[config.mk]
export PLATFORM = asap7
export DESIGN_NAME = pong_game_ctrl
export DESIGN_NICKNAME = d
export VERILOG_FILES = /design/src/rtl/pong_game_ctrl.sv
export SDC_FILE = /design/constraint.sdc
export NUM_CORES = 1
export LEC_CHECK = 0
export ABC_AREA = 1
export BUFFER_PORTS_ARGS = -buffer_cell BUFx3_ASAP7_75t_R
export CORE_ASPECT_RATIO = 0.75
export CORE_MARGIN = 1
export CORE_UTILIZATION = 62
export CORNER = BC
export DETAILED_ROUTE_END_ITERATION = 10
export PLACE_DENSITY = 0.84
export SLEW_MARGIN = 30
export SYNTH_ARGS = -nofsm -noshare
export SYNTH_HDL_FRONTEND = slang
export SYNTH_SLANG_ARGS = --single-unit
[constraint.sdc]
# times in ps, capacitances in fF
create_clock -name clk -period 330 [get_ports clk]
set_input_delay 49.5 -clock clk [delete_from_list [all_inputs] [get_ports clk]]
set_output_delay 49.5 -clock clk [all_outputs]
set_load 1 [all_outputs]
[src/rtl/pong_game_ctrl.sv]
// Pong round/match sequencer: start sync, serve delay, point pause,
// per-player scores, winning score and match restart.
`timescale 1ns/1ps
module pong_game_ctrl #(
   parameter int SCORE_WIDTH    = 4,
   parameter int WIN_SCORE      = 7,
   parameter int SERVE_TICKS    = 60,
   parameter int POINT_TICKS    = 30,
   parameter int TICK_CNT_WIDTH = 8
) (
   input  logic                   clk,
   input  logic                   reset,
   input  logic                   tick,
   input  logic                   start_n,
   input  logic                   score_left,
   input  logic                   score_right,
   output logic                   round_reset,
   output logic                   ball_enable,
   output logic                   serve_dir,
   output logic [SCORE_WIDTH-1:0] left_score,
   output logic [SCORE_WIDTH-1:0] right_score,
   output logic                   game_over,
   output logic                   winner,
   output logic [2:0]             state
);

   localparam logic [2:0] S_IDLE  = 3'd0;
   localparam logic [2:0] S_SERVE = 3'd1;
   localparam logic [2:0] S_PLAY  = 3'd2;
   localparam logic [2:0] S_POINT = 3'd3;
   localparam logic [2:0] S_OVER  = 3'd4;

   localparam int SW = SCORE_WIDTH;
   localparam int TW = TICK_CNT_WIDTH;

   localparam logic [SW-1:0] WIN_S   = SW'(WIN_SCORE);
   localparam logic [SW-1:0] SMAX    = {SW{1'b1}};
   localparam logic [TW-1:0] SERVE_T = TW'(SERVE_TICKS);
   localparam logic [TW-1:0] POINT_T = TW'(POINT_TICKS);

   logic          s1_q, s2_q, s3_q;
   logic          start_evt;
   logic [2:0]    state_q, state_d;
   logic [TW-1:0] cnt_q, cnt_d, cnt_inc;
   logic [SW-1:0] left_q, left_d, right_q, right_d;
   logic          dir_q, dir_d;
   logic          over_q, over_d;
   logic          win_q, win_d;
   logic          rr_q, rr_d;
   logic          ben_q, ben_d;

   // start button: two-flop synchroniser plus edge-detect flop
   always_ff @(posedge clk) begin
      if (!reset) begin
         s1_q <= 1'b1;
         s2_q <= 1'b1;
         s3_q <= 1'b1;
      end else begin
         s1_q <= start_n;
         s2_q <= s1_q;
         s3_q <= s2_q;
      end
   end

   assign start_evt = s3_q & ~s2_q;
   assign cnt_inc   = cnt_q + TW'(1);

   // next-state logic for the round/match sequencer
   always_comb begin
      state_d = state_q;
      cnt_d   = cnt_q;
      left_d  = left_q;
      right_d = right_q;
      dir_d   = dir_q;
      over_d  = over_q;
      win_d   = win_q;
      rr_d    = 1'b0;
      case (state_q)
         S_IDLE, S_OVER: begin
            if (start_evt) begin
               state_d = S_SERVE;
               left_d  = '0;
               right_d = '0;
               over_d  = 1'b0;
               win_d   = 1'b0;
               rr_d    = 1'b1;
               cnt_d   = '0;
            end
         end
         S_SERVE: begin
            if (tick) begin
               if (cnt_inc >= SERVE_T) begin
                  state_d = S_PLAY;
                  cnt_d   = '0;
               end else begin
                  cnt_d = cnt_inc;
               end
            end
         end
         S_PLAY: begin
            if (score_left || score_right) begin
               state_d = S_POINT;
               rr_d    = 1'b1;
               cnt_d   = '0;
               if (score_left && !score_right) begin
                  if (left_q != SMAX) left_d = left_q + SW'(1);
                  dir_d = 1'b1;
               end else if (score_right && !score_left) begin
                  if (right_q != SMAX) right_d = right_q + SW'(1);
                  dir_d = 1'b0;
               end
            end
         end
         S_POINT: begin
            if (tick) begin
               if (cnt_inc >= POINT_T) begin
                  cnt_d = '0;
                  if (left_q == WIN_S || right_q == WIN_S) begin
                     state_d = S_OVER;
                     over_d  = 1'b1;
                     win_d   = (right_q == WIN_S);
                  end else begin
                     state_d = S_SERVE;
                     rr_d    = 1'b1;
                  end
               end else begin
                  cnt_d = cnt_inc;
               end
            end
         end
         default: state_d = S_IDLE;
      endcase
      ben_d = (state_d == S_PLAY);
   end

   // sequencer state and registered outputs
   always_ff @(posedge clk) begin
      if (!reset) begin
         state_q <= S_IDLE;
         cnt_q   <= '0;
         left_q  <= '0;
         right_q <= '0;
         dir_q   <= 1'b0;
         over_q  <= 1'b0;
         win_q   <= 1'b0;
         rr_q    <= 1'b0;
         ben_q   <= 1'b0;
      end else begin
         state_q <= state_d;
         cnt_q   <= cnt_d;
         left_q  <= left_d;
         right_q <= right_d;
         dir_q   <= dir_d;
         over_q  <= over_d;
         win_q   <= win_d;
         rr_q    <= rr_d;
         ben_q   <= ben_d;
      end
   end

   assign state       = state_q;
   assign left_score  = left_q;
   assign right_score = right_q;
   assign serve_dir   = dir_q;
   assign game_over   = over_q;
   assign winner      = win_q;
   assign round_reset = rr_q;
   assign ball_enable = ben_q;

endmodule

==> metrics.cfg, run 1 <==
[synthesis]
yosysWarnings = 1
synthCells = 201
syn_area_um2 = 23.34
synth.distinct_cells = 23
yosysSeqAreaShare_pct = 31.23
avgSynthCellArea_um2 = 0.1161
ys_ff_latch = 25
synth_fp_nets = 207

[clock_tree]
holdBufCountCts = 0
clockRootBuffer = BUFx2
clk_pin_slew_ps = 33
cts_buffers = 3
post_cts_resized = 0
cts_tree = done
cts_buffer_depth = 2
htree_levels = 1
clk_latency_ps = 37
numClockSinks = 25
postCtsSetupBuffers = 0

[routing]
firstDrtPassIters = 3
drt_iter0_markers = 7
routedWlPerCell_um = 1.471
vias = 1602
wl_um = 381
via_per_inst = 6.185
ant_nets = 0
post-route-drc-count = 0

[floorplanning]
die_x_um = 9.085
initial_core_util_pct = 64.82
core_um2 = 36.01
die_h_um = 7.314
pin_count = 22
core.rowCount = 19
die-area_um2 = 66.45

[timing]
fin_crit_sh_pct = 62.15
period_minus_slack_ps = 205.1
hold_viol_final = 0
final.setup.tns_ps = 0
fin_skew_ps = 3.237
fmax_mhz = 4876
timing.final.max_slew_violations = 0
worstMarginPinSlew_ps = 127.2
rsz0062_at_grt = no
finalSetupViolations = 0
whs_ps = 22.48
relSlewSlack_pct = 60.25
final.setup.worst_slack_ps = 124.9

[worst_setup_path]
crit_path_end_kind = flop
critPathLaunchType = flop
r2r_cells = 8
cp.arrival_ps = 240
critical_path_class = flop to flop
worst-path-max-fanout = 6
cp.required_ps = 365

[layout]
syn2layout_area_growth_pct = 12.93
utilization_pct = 73.20
drive_gt1_share_pct = 23.08
nets = 228
n_antenna_cell = 0
final_cell_mix = INVx1 (32), NAND2x1 (29), DFFHQNx1 (25)
final_common_cell = INVx1
design_area_um2 = 26.36
fin_cells = 259

[outcome]
status = complete, no violations

[power_and_ir_drop]
cellLeakagePower_nw = 16.37
power_uw = 209.5
p_per_area_nw_per_um2 = 7948
ir_worst_vdd_mv = 2.184

[hold_path]
hp-class = input pin to flop
whs_path_depth = 2

[global_route]
grt_pass1_wl_um = 634
grt_start_max_net_pins = 16
grt_pass1_vias = 1475
grtUsageTotal_pct = 7.711
grt_overflow_total = 0

[place]
hpwl_um = 306.4
gp_congestion = 0.5221
portBuffers = 21
place_area_um2 = 25.91
placed_cells = 255
pre_cts_slack_ps = 126.7

[job]
drv_cap = 0

[flip-flops by register name, indices dropped and copies added, names as in the netlist]
name / count
cnt_q: 6
left_score: 4
right_score: 4
state: 3
ball_enable: 1
game_over: 1
round_reset: 1
s1_q: 1
s2_q: 1
s3_q: 1
serve_dir: 1
winner: 1
[worst max-delay path: stages (launching register included)]
cell	delay, ps
DFFHQNx1	61
NAND2x1	28
INVx1	16
NAND2x1	24
INVx1	12
AOI21x1	24
INVx2	14
NAND2x1	12
AOI21x1	8
[final cells by class]
type / count / area [um2]
well taps: 38 / 1.108
inverters: 37 / 1.735
fillers: 186 / 9.652
multi-input cells: 134 / 13.94
flip-flops and latches: 25 / 7.290
repair buffers: 21 / 1.837
clock buffers: 4 / 0.4520
[cells by family after synthesis]
logic type             count (synthesis)  share of synthesized area, %
buffers and inverters                 42                         9.057
AO/OA/AOI/OAI                         47                         22.42
flip-flops                            25                         31.23
AND/OR/NAND/NOR                       85                         35.92
XOR/XNOR                               2                         1.374
[cells in the mapped netlist]
library cell | count | area, um2
NOR2x2 | 2 | 0.2916
NOR2x1 | 24 | 2.100
NOR3x1 | 4 | 0.6415
NAND2x2 | 1 | 0.1458
AND3x1 | 3 | 0.2624
AOI21x1 | 22 | 2.566
OR4x1 | 2 | 0.2041
AND4x1 | 1 | 0.1021
NAND2x1 | 29 | 2.537
OAI22x1 | 2 | 0.2916
AO21x1 | 9 | 0.7873
BUFx2 | 4 | 0.2916
INVx2 | 2 | 0.1166
AND2x2 | 7 | 0.6124
INVx1 | 32 | 1.400
OA21x2 | 3 | 0.3062
OAI21x1 | 11 | 1.283
INVx3 | 3 | 0.2187
DFFHQNx1 | 25 | 7.290
XNOR2x2 | 2 | 0.3208
OR2x2 | 6 | 0.5249
NAND3x1 | 6 | 0.9623
BUFx3 | 1 | 0.08748
[metal layers]
metal	vias to the layer above	part of all wire, %	wire [um]	global-route usage [%]
M7	-	0	0	0
M5	0	2.6	10	1.718
M6	0	0	0	0
M4	17	9.2	35	3.030
M2	838	39	149	17.21
M3	79	49	186	15.57
M1	668	-	-	-
[power by group]
| part | internal, mW | switching [mW] |
|---|---|---|
| clock | 0.0332 | 0.0366 |
| combinational | 0.00719 | 0.0167 |
| sequential | 0.115 | 0.00122 |
[worst paths after layout]
kind | slack, ps | startpoint | end
worst min-delay path | 22 | start_n | s1_q$_SDFF_PN1_
worst min register to register | 32 | s1_q$_SDFF_PN1_ | s2_q$_SDFF_PN1_
worst max register to register | 125 | state[0]$_SDFF_PN0_ | left_score[1]$_SDFFE_PN0P_
worst max-delay path | 125 | state[0]$_SDFF_PN0_ | left_score[1]$_SDFFE_PN0P_
Note: power is estimated with default switching activity, not from simulation.
==> run 2: changes to the inputs <==
--- a/config.mk
+++ b/config.mk
@@ -5,14 +5,14 @@
 export SDC_FILE = /design/constraint.sdc
 export NUM_CORES = 1
 export LEC_CHECK = 0
-export ABC_AREA = 1
+export ABC_AREA = 0
 export BUFFER_PORTS_ARGS = -buffer_cell BUFx3_ASAP7_75t_R
 export CORE_ASPECT_RATIO = 0.75
 export CORE_MARGIN = 1
-export CORE_UTILIZATION = 62
+export CORE_UTILIZATION = 57
 export CORNER = BC
 export DETAILED_ROUTE_END_ITERATION = 10
-export PLACE_DENSITY = 0.84
+export PLACE_DENSITY = 0.79
 export SLEW_MARGIN = 30
 export SYNTH_ARGS = -nofsm -noshare
 export SYNTH_HDL_FRONTEND = slang
==> constraint.sdc (replaced) <==
# times in ps, capacitances in fF
create_clock -name clk -period 190 [get_ports clk]
set_input_delay 28.5 -clock clk [delete_from_list [all_inputs] [get_ports clk]]
set_output_delay 28.5 -clock clk [all_outputs]
set_load 1 [all_outputs]
==> metrics.cfg, run 2 <==
[clock_tree]
cts_tree = done  ; unchanged
htree_levels = 1  ; unchanged
cts_buffer_depth = 2  ; unchanged
clk_latency_ps = 39  ; was 37 ps
clockRootBuffer = BUFx2  ; unchanged
numClockSinks = 25  ; unchanged
cts_buffers = 3  ; unchanged
post_cts_resized = 0  ; unchanged
clk_pin_slew_ps = 35  ; was 33 ps

[synthesis]
ys_ff_latch = 25  ; unchanged
synth_fp_nets = 174  ; was 207
synth_ff_type = DFFHQNx1  ; unchanged
synth_top_cell_area_share_pct = 35.56  ; was 31.23%
yosysWarnings = 1  ; unchanged
synth-async-reset-ratio_pct = 0  ; unchanged
syn_area_um2 = 20.50  ; was 23.34 um2
yosysMostFrequentCell = INVx1  ; unchanged
yosysSeqAreaShare_pct = 35.56  ; was 31.23%
ys_top_cells_by_count = INVx1 (30), DFFHQNx1 (25), AND3x1 (11)  ; was INVx1 (32), NAND2x1 (29), DFFHQNx1 (25)
synthCells = 168  ; was 201
synth_area_leader_cell = DFFHQNx1  ; unchanged
avgSynthCellArea_um2 = 0.1220  ; was 0.1161 um2
synth.area.top_cells = DFFHQNx1 (36%), INVx1 (6.4%), AND3x1 (4.7%), AO21x1 (4.3%), AND2x2 (3.4%)  ; was DFFHQNx1 (31%), AOI21x1 (11%), NAND2x1 (11%), NOR2x1 (9.0%), INVx1 (6.0%)
synth.distinct_cells = 32  ; was 23

[worst_setup_path]
path_buf_inv = 0  ; was 3
critPathLaunchType = flop  ; unchanged
path_delay_family = simple AND/OR/NAND/NOR gates  ; unchanged
critPathSlowestCell = DFFHQNx1  ; unchanged
crit_chain = AND2x4, AND3x1, AO21x1, AND5x1, AO221x2  ; was NAND2x1, INVx1, NAND2x1, INVx1, AOI21x1, INVx2, NAND2x1, AOI21x1
max_stage_delay_ps = 55  ; was 61 ps
critical_path_class = flop to flop  ; unchanged
cp.arrival_ps = 217  ; was 240 ps
cp.required_ps = 223  ; was 365 ps
worst-path-max-fanout = 6  ; unchanged
crit_path_end_kind = flop  ; unchanged

[global_route]
grt_overflow_total = 0  ; unchanged
grt_pass1_wl_um = 648  ; was 634 um
grtUsageTotal_pct = 7.907  ; was 7.711%
grt_pass1_vias = 1440  ; was 1475
grt_start_max_net_pins = 32  ; was 16

[timing]
final.setup.tns_ps = 0  ; unchanged
fin_skew_ps = 4.998  ; was 3.237 ps
period_minus_slack_ps = 184.1  ; was 205.1 ps
timing.final.max_slew_violations = 0  ; unchanged
rsz0062_at_grt = no  ; unchanged
fin_crit_sh_pct = 96.90  ; was 62.15%
worstMarginPinSlew_ps = 52.88  ; was 127.2 ps
finalSetupViolations = 0  ; unchanged
relSlewSlack_pct = 83.48  ; was 60.25%
hold_viol_final = 0  ; unchanged
fmax_mhz = 5432  ; was 4876 MHz

[routing]
drt_iter0_markers = 28  ; was 7
vias = 1556  ; was 1602
via_per_inst = 6.678  ; was 6.185
post-route-drc-count = 0  ; unchanged
ant_nets = 0  ; unchanged
routedWlPerCell_um = 1.665  ; was 1.471 um
m2_length_um = 155  ; was 149 um
firstDrtPassIters = 2  ; was 3
wl_m4_um = 46  ; was 35 um
wl_um = 388  ; was 381 um
m3WireLength_um = 174  ; was 186 um

[job]
drv_cap = 0  ; unchanged

[outcome]
status = complete, no violations  ; unchanged

[layout]
n_antenna_cell = 0  ; unchanged
design_area_um2 = 24.36  ; was 26.36 um2
largest_reg_flops = 6  ; unchanged
final_cell_mix = INVx1 (30), BUFx3 (30), DFFHQNx1 (25)  ; was INVx1 (32), NAND2x1 (29), DFFHQNx1 (25)
nets = 204  ; was 228
drive_gt1_share_pct = 40.61  ; was 23.08%
top_register = cnt_q  ; unchanged
syn2layout_area_growth_pct = 18.85  ; was 12.93%

[floorplanning]
pin_count = 22  ; unchanged
die_h_um = 7.193  ; was 7.314 um
die_x_um = 8.924  ; was 9.085 um
initial_core_util_pct = 61.50  ; was 64.82%
core_um2 = 33.33  ; was 36.01 um2
core.rowCount = 18  ; was 19
die-area_um2 = 64.19  ; was 66.45 um2

[power_and_ir_drop]
p_per_area_nw_per_um2 = 16130  ; was 7948 nW/um2
cellLeakagePower_nw = 17.28  ; was 16.37 nW
ir_worst_vdd_mv = 5.227  ; was 2.184 mV

[place]
hpwl_um = 303.6  ; was 306.4 um
portBuffers = 21  ; unchanged
gp_congestion = 0.5167  ; was 0.5221
place_area_um2 = 23.63  ; was 25.91 um2

[hold_path]
hp-class = input pin to flop  ; unchanged

run 2: cell types whose count changed in the layout (fill, tap and decap cells not counted), moves of 6 or more:
cell,delta
AOI21x1,-18
AND5x1,+6
OR3x1,+8
OAI21x1,-7
NAND2x1,-26
NOR2x1,-19
NAND3x1,-6
BUFx3,+9
AND3x1,+8
run 2: what timing repair did:
item,4_1_cts,5_1_grt
setup buffers,0,0
hold endpoints to repair,1,0
hold buffers,1,0
run 2: cell type report:
| type | instances | area (um2) |
|---|---|---|
| Inverter | 32 | 1.429 |
| Clock buffer | 4 | 0.6561 |
| Timing Repair Buffer | 31 | 2.697 |
| Multi-Input combinational cell | 105 | 11.24 |
| Sequential cell | 25 | 7.290 |
| Fill cell | 171 | 8.967 |
| Tap cell | 36 | 1.050 |
run 2: path summary, 6_finish.rpt:
check / from / end / slack, ps / cells past startpoint
worst max-delay path: state[1]$_SDFF_PN0_ / right_score[2]$_SDFFE_PN0P_ / 6 / 5
worst min-delay path: reset / s3_q$_SDFF_PN1_ / 11 / 2
worst max register to register: state[1]$_SDFF_PN0_ / right_score[2]$_SDFFE_PN0P_ / 6 / 5
worst min register to register: s1_q$_SDFF_PN1_ / s2_q$_SDFF_PN1_ / 34 / 1
run 2: worst reg2reg max path, delay by kind of cell, from the launching register on:
| family | cells | stage delay [ps] |
|---|---|---|
| AOI/OAI and AO/OA | 2 | 38 |
| and+or+nand+nor | 3 | 86 |
| DFF | 1 | 55 |
run 2: logic make-up (layout without fill, tap and decap cells):
| family | Yosys count | in the layout | synth area share [%] |
|---|---|---|---|
| AO/OA/AOI/OAI | 39 | 39 | 22.19 |
| buffers and inverters | 38 | 67 | 9.602 |
| flip-flops | 25 | 25 | 35.56 |
| AND/OR/NAND/NOR | 66 | 66 | 32.65 |
run 2: through the flow:
| stage | setup slack, ps | std cells | util (%) | hold slack, ps | total power, mW |
|---|---|---|---|---|---|
| CTS | 7.315 | 233 | 73.10 | 10.47 | 0.3947 |
| detailed placement | 5.607 | 228 | 70.91 | 32.16 | 0.2419 |
| floorplan | 8.828 | 168 | - | 30.38 | 0.2344 |
| finish | 5.898 | 233 | 73.10 | 11.03 | 0.3929 |
| global placement | 9.183 | 228 | 70.91 | 30.60 | 0.2412 |
| global route | 0.8828 | 233 | 73.10 | 10.64 | 0.4017 |
run 2: routing by layer:
metal | up-vias | part of all wire, % | track usage (%)
M1 | 641 | - | -
M2 | 793 | 40 | 19.37
M7 | - | 0 | 0
M6 | 0 | 0 | 0
M5 | 0 | 3.4 | 1.601
M4 | 15 | 12 | 3.121
M3 | 107 | 45 | 14.46
run 2: where the power goes:
group          total (mW)  internal (mW)  switching (mW)
combinational      0.0343         0.0140          0.0203
sequential          0.201          0.199         0.00150
clock               0.158         0.0919          0.0662
==> run 3: changes to the inputs <==
--- a/config.mk
+++ b/config.mk
@@ -6,13 +6,13 @@
 export NUM_CORES = 1
 export LEC_CHECK = 0
 export ABC_AREA = 0
-export BUFFER_PORTS_ARGS = -buffer_cell BUFx3_ASAP7_75t_R
 export CORE_ASPECT_RATIO = 0.75
 export CORE_MARGIN = 1
-export CORE_UTILIZATION = 57
+export CORE_UTILIZATION = 62
 export CORNER = BC
 export DETAILED_ROUTE_END_ITERATION = 10
-export PLACE_DENSITY = 0.79
+export DONT_BUFFER_PORTS = 1
+export PLACE_DENSITY = 0.78
 export SLEW_MARGIN = 30
 export SYNTH_ARGS = -nofsm -noshare
 export SYNTH_HDL_FRONTEND = slang
==> metrics.cfg, run 3 (synthesis gave the netlist of run 2 again) <==
[worst_setup_path]
r2r_cells = 5  ; unchanged
worst-path-max-fanout = 9  ; was 6
cp.required_ps = 228  ; was 223 ps
crit_path_end_kind = flop  ; unchanged
cp.arrival_ps = 220  ; was 217 ps
critical_path_class = flop to flop  ; unchanged
critPathLaunchType = flop  ; unchanged

[routing]
post-route-drc-count = 0  ; unchanged
m3WireLength_um = 178  ; was 174 um
wl_m4_um = 52  ; was 46 um
ant_nets = 0  ; unchanged
via_per_inst = 7.059  ; was 6.678
m2_length_um = 145  ; was 155 um
wl_um = 390  ; was 388 um
vias = 1546  ; was 1556
firstDrtPassIters = 2  ; unchanged
drt_iter0_markers = 62  ; was 28
routedWlPerCell_um = 1.781  ; was 1.665 um
routed.top_layer = M5  ; unchanged

[layout]
drive_gt1_share_pct = 36.07  ; was 40.61%
top_register = cnt_q  ; unchanged
final_common_cell = INVx1
n_antenna_cell = 0  ; unchanged
largest_reg_flops = 6  ; unchanged
final_cell_mix = INVx1 (30), DFFHQNx1 (25), BUFx3 (13)  ; was INVx1 (30), BUFx3 (30), DFFHQNx1 (25)
nets = 190  ; was 204
fill_cells = 176  ; was 171
syn2layout_area_growth_pct = 11.67  ; was 18.85%
fin_cells = 219  ; was 233

[clock_tree]
clockRootBuffer = BUFx2  ; unchanged
numClockSinks = 25  ; unchanged
cts_buffers = 3  ; unchanged
post_cts_resized = 0  ; unchanged
cts_buffer_depth = 2  ; unchanged
htree_levels = 1  ; unchanged
clk_latency_ps = 38  ; was 39 ps
clk_pin_slew_ps = 33  ; was 35 ps
cts_tree = done  ; unchanged

[floorplanning]
die_x_um = 8.639  ; was 8.924 um
die-area_um2 = 60.29  ; was 64.19 um2
die_h_um = 6.979  ; was 7.193 um
core_um2 = 32.02  ; was 33.33 um2
initial_core_util_pct = 64.02  ; was 61.50%
core.rowCount = 18  ; unchanged
pin_count = 22  ; unchanged

[timing]
relSlewSlack_pct = 83.05  ; was 83.48%
final.setup.tns_ps = 0  ; unchanged
fin_skew_ps = 3.731  ; was 4.998 ps
timing.final.max_slew_violations = 0  ; unchanged
fin_crit_sh_pct = 95.99  ; was 96.90%
worstMarginPinSlew_ps = 54.24  ; was 52.88 ps
fmax_mhz = 5483  ; was 5432 MHz
period_minus_slack_ps = 182.4  ; was 184.1 ps
finalSetupViolations = 0  ; unchanged
rsz0062_at_grt = no  ; unchanged
hold_viol_final = 0  ; unchanged

[hold_path]
whs_path_depth = 2  ; unchanged
hp-class = input pin to flop  ; unchanged

[outcome]
status = complete, no violations  ; unchanged

[place]
portBuffers = 0  ; was 21
hpwl_um = 295.8  ; was 303.6 um
gp_congestion = 0.4880  ; was 0.5167
placed_cells = 211  ; was 228

[power_and_ir_drop]
p_per_area_nw_per_um2 = 15330  ; was 16130 nW/um2
ir_worst_vdd_mv = 3.682  ; was 5.227 mV
cellLeakagePower_nw = 15.77  ; was 17.28 nW

[global_route]
grt_pass1_vias = 1428  ; was 1440
grtUsageTotal_pct = 8.129  ; was 7.907%
grt_start_max_net_pins = 21  ; was 32
grt_overflow_total = 0  ; unchanged
grt_pass1_wl_um = 633  ; was 648 um

[job]
drv_cap = 0  ; unchanged

run 3: cell types whose count changed in the layout (fill, tap and decap cells not counted), sizes merged:
cell / change
BUF: -14
run 3: metal layers:
metal  vias to the layer above  global-route usage [%]
M1                         613                       -
M2                         797                   17.97
M3                         120                   16.52
M4                          16                   3.576
M5                           0                   1.447
M6                           0                       0
M7                           -                       0
run 3: area by class of cell:
type                    instances  area [um2]  share of cell area [%]
multi-input cells             105       11.24                   49.11
well taps                      36       1.050                   4.586
flip-flops and latches         25       7.290                   31.85
repair buffers                 17       1.429                   6.242
clock buffers                   4      0.4520                   1.975
inverters                      32       1.429                   6.242
run 3: final timing paths:
check	to	from	slack (ps)
max	cnt_q[1]$_SDFFE_PN0P_	state[2]$_SDFF_PN0_	8
min	cnt_q[5]$_SDFFE_PN0P_	reset	1
max reg2reg	cnt_q[1]$_SDFFE_PN0P_	state[2]$_SDFF_PN0_	8
min reg2reg	s2_q$_SDFF_PN1_	s1_q$_SDFF_PN1_	34
run 3: what timing repair did:
item,CTS,global route
hold buffers,2,2
hold endpoints to repair,13,2
setup buffers,0,0
run 3: where the power goes:
group	switching, mW	leakage, nW	internal [mW]
Clock	0.0637	0.359	0.0576
Combinational	0.0169	11.4	0.0122
Sequential	0.00147	4.03	0.199
run 3: per-stage QoR:
stage	hold WS, ps	total power [mW]	cell area (um2)	setup WS, ps	util (%)
2_1_floorplan	30.38	0.2344	20.50	8.828	-
3_3_place_gp	26.49	0.2334	22.15	11.03	69.17
3_5_place_dp	26.15	0.2339	22.15	7.630	69.17
4_1_cts	0.9366	0.3506	22.74	9.287	71.04
5_1_grt	0.9596	0.3581	22.89	3.209	71.49
6_report	1.385	0.3509	22.89	7.627	71.49
run 3: worst max-delay path, cell delays in order (launching register included):
cell and delay [ps]:
DFFHQNx1 63, INVx1 15, OR4x2 40, AND3x1 20, AND5x1 21, OR3x2 22
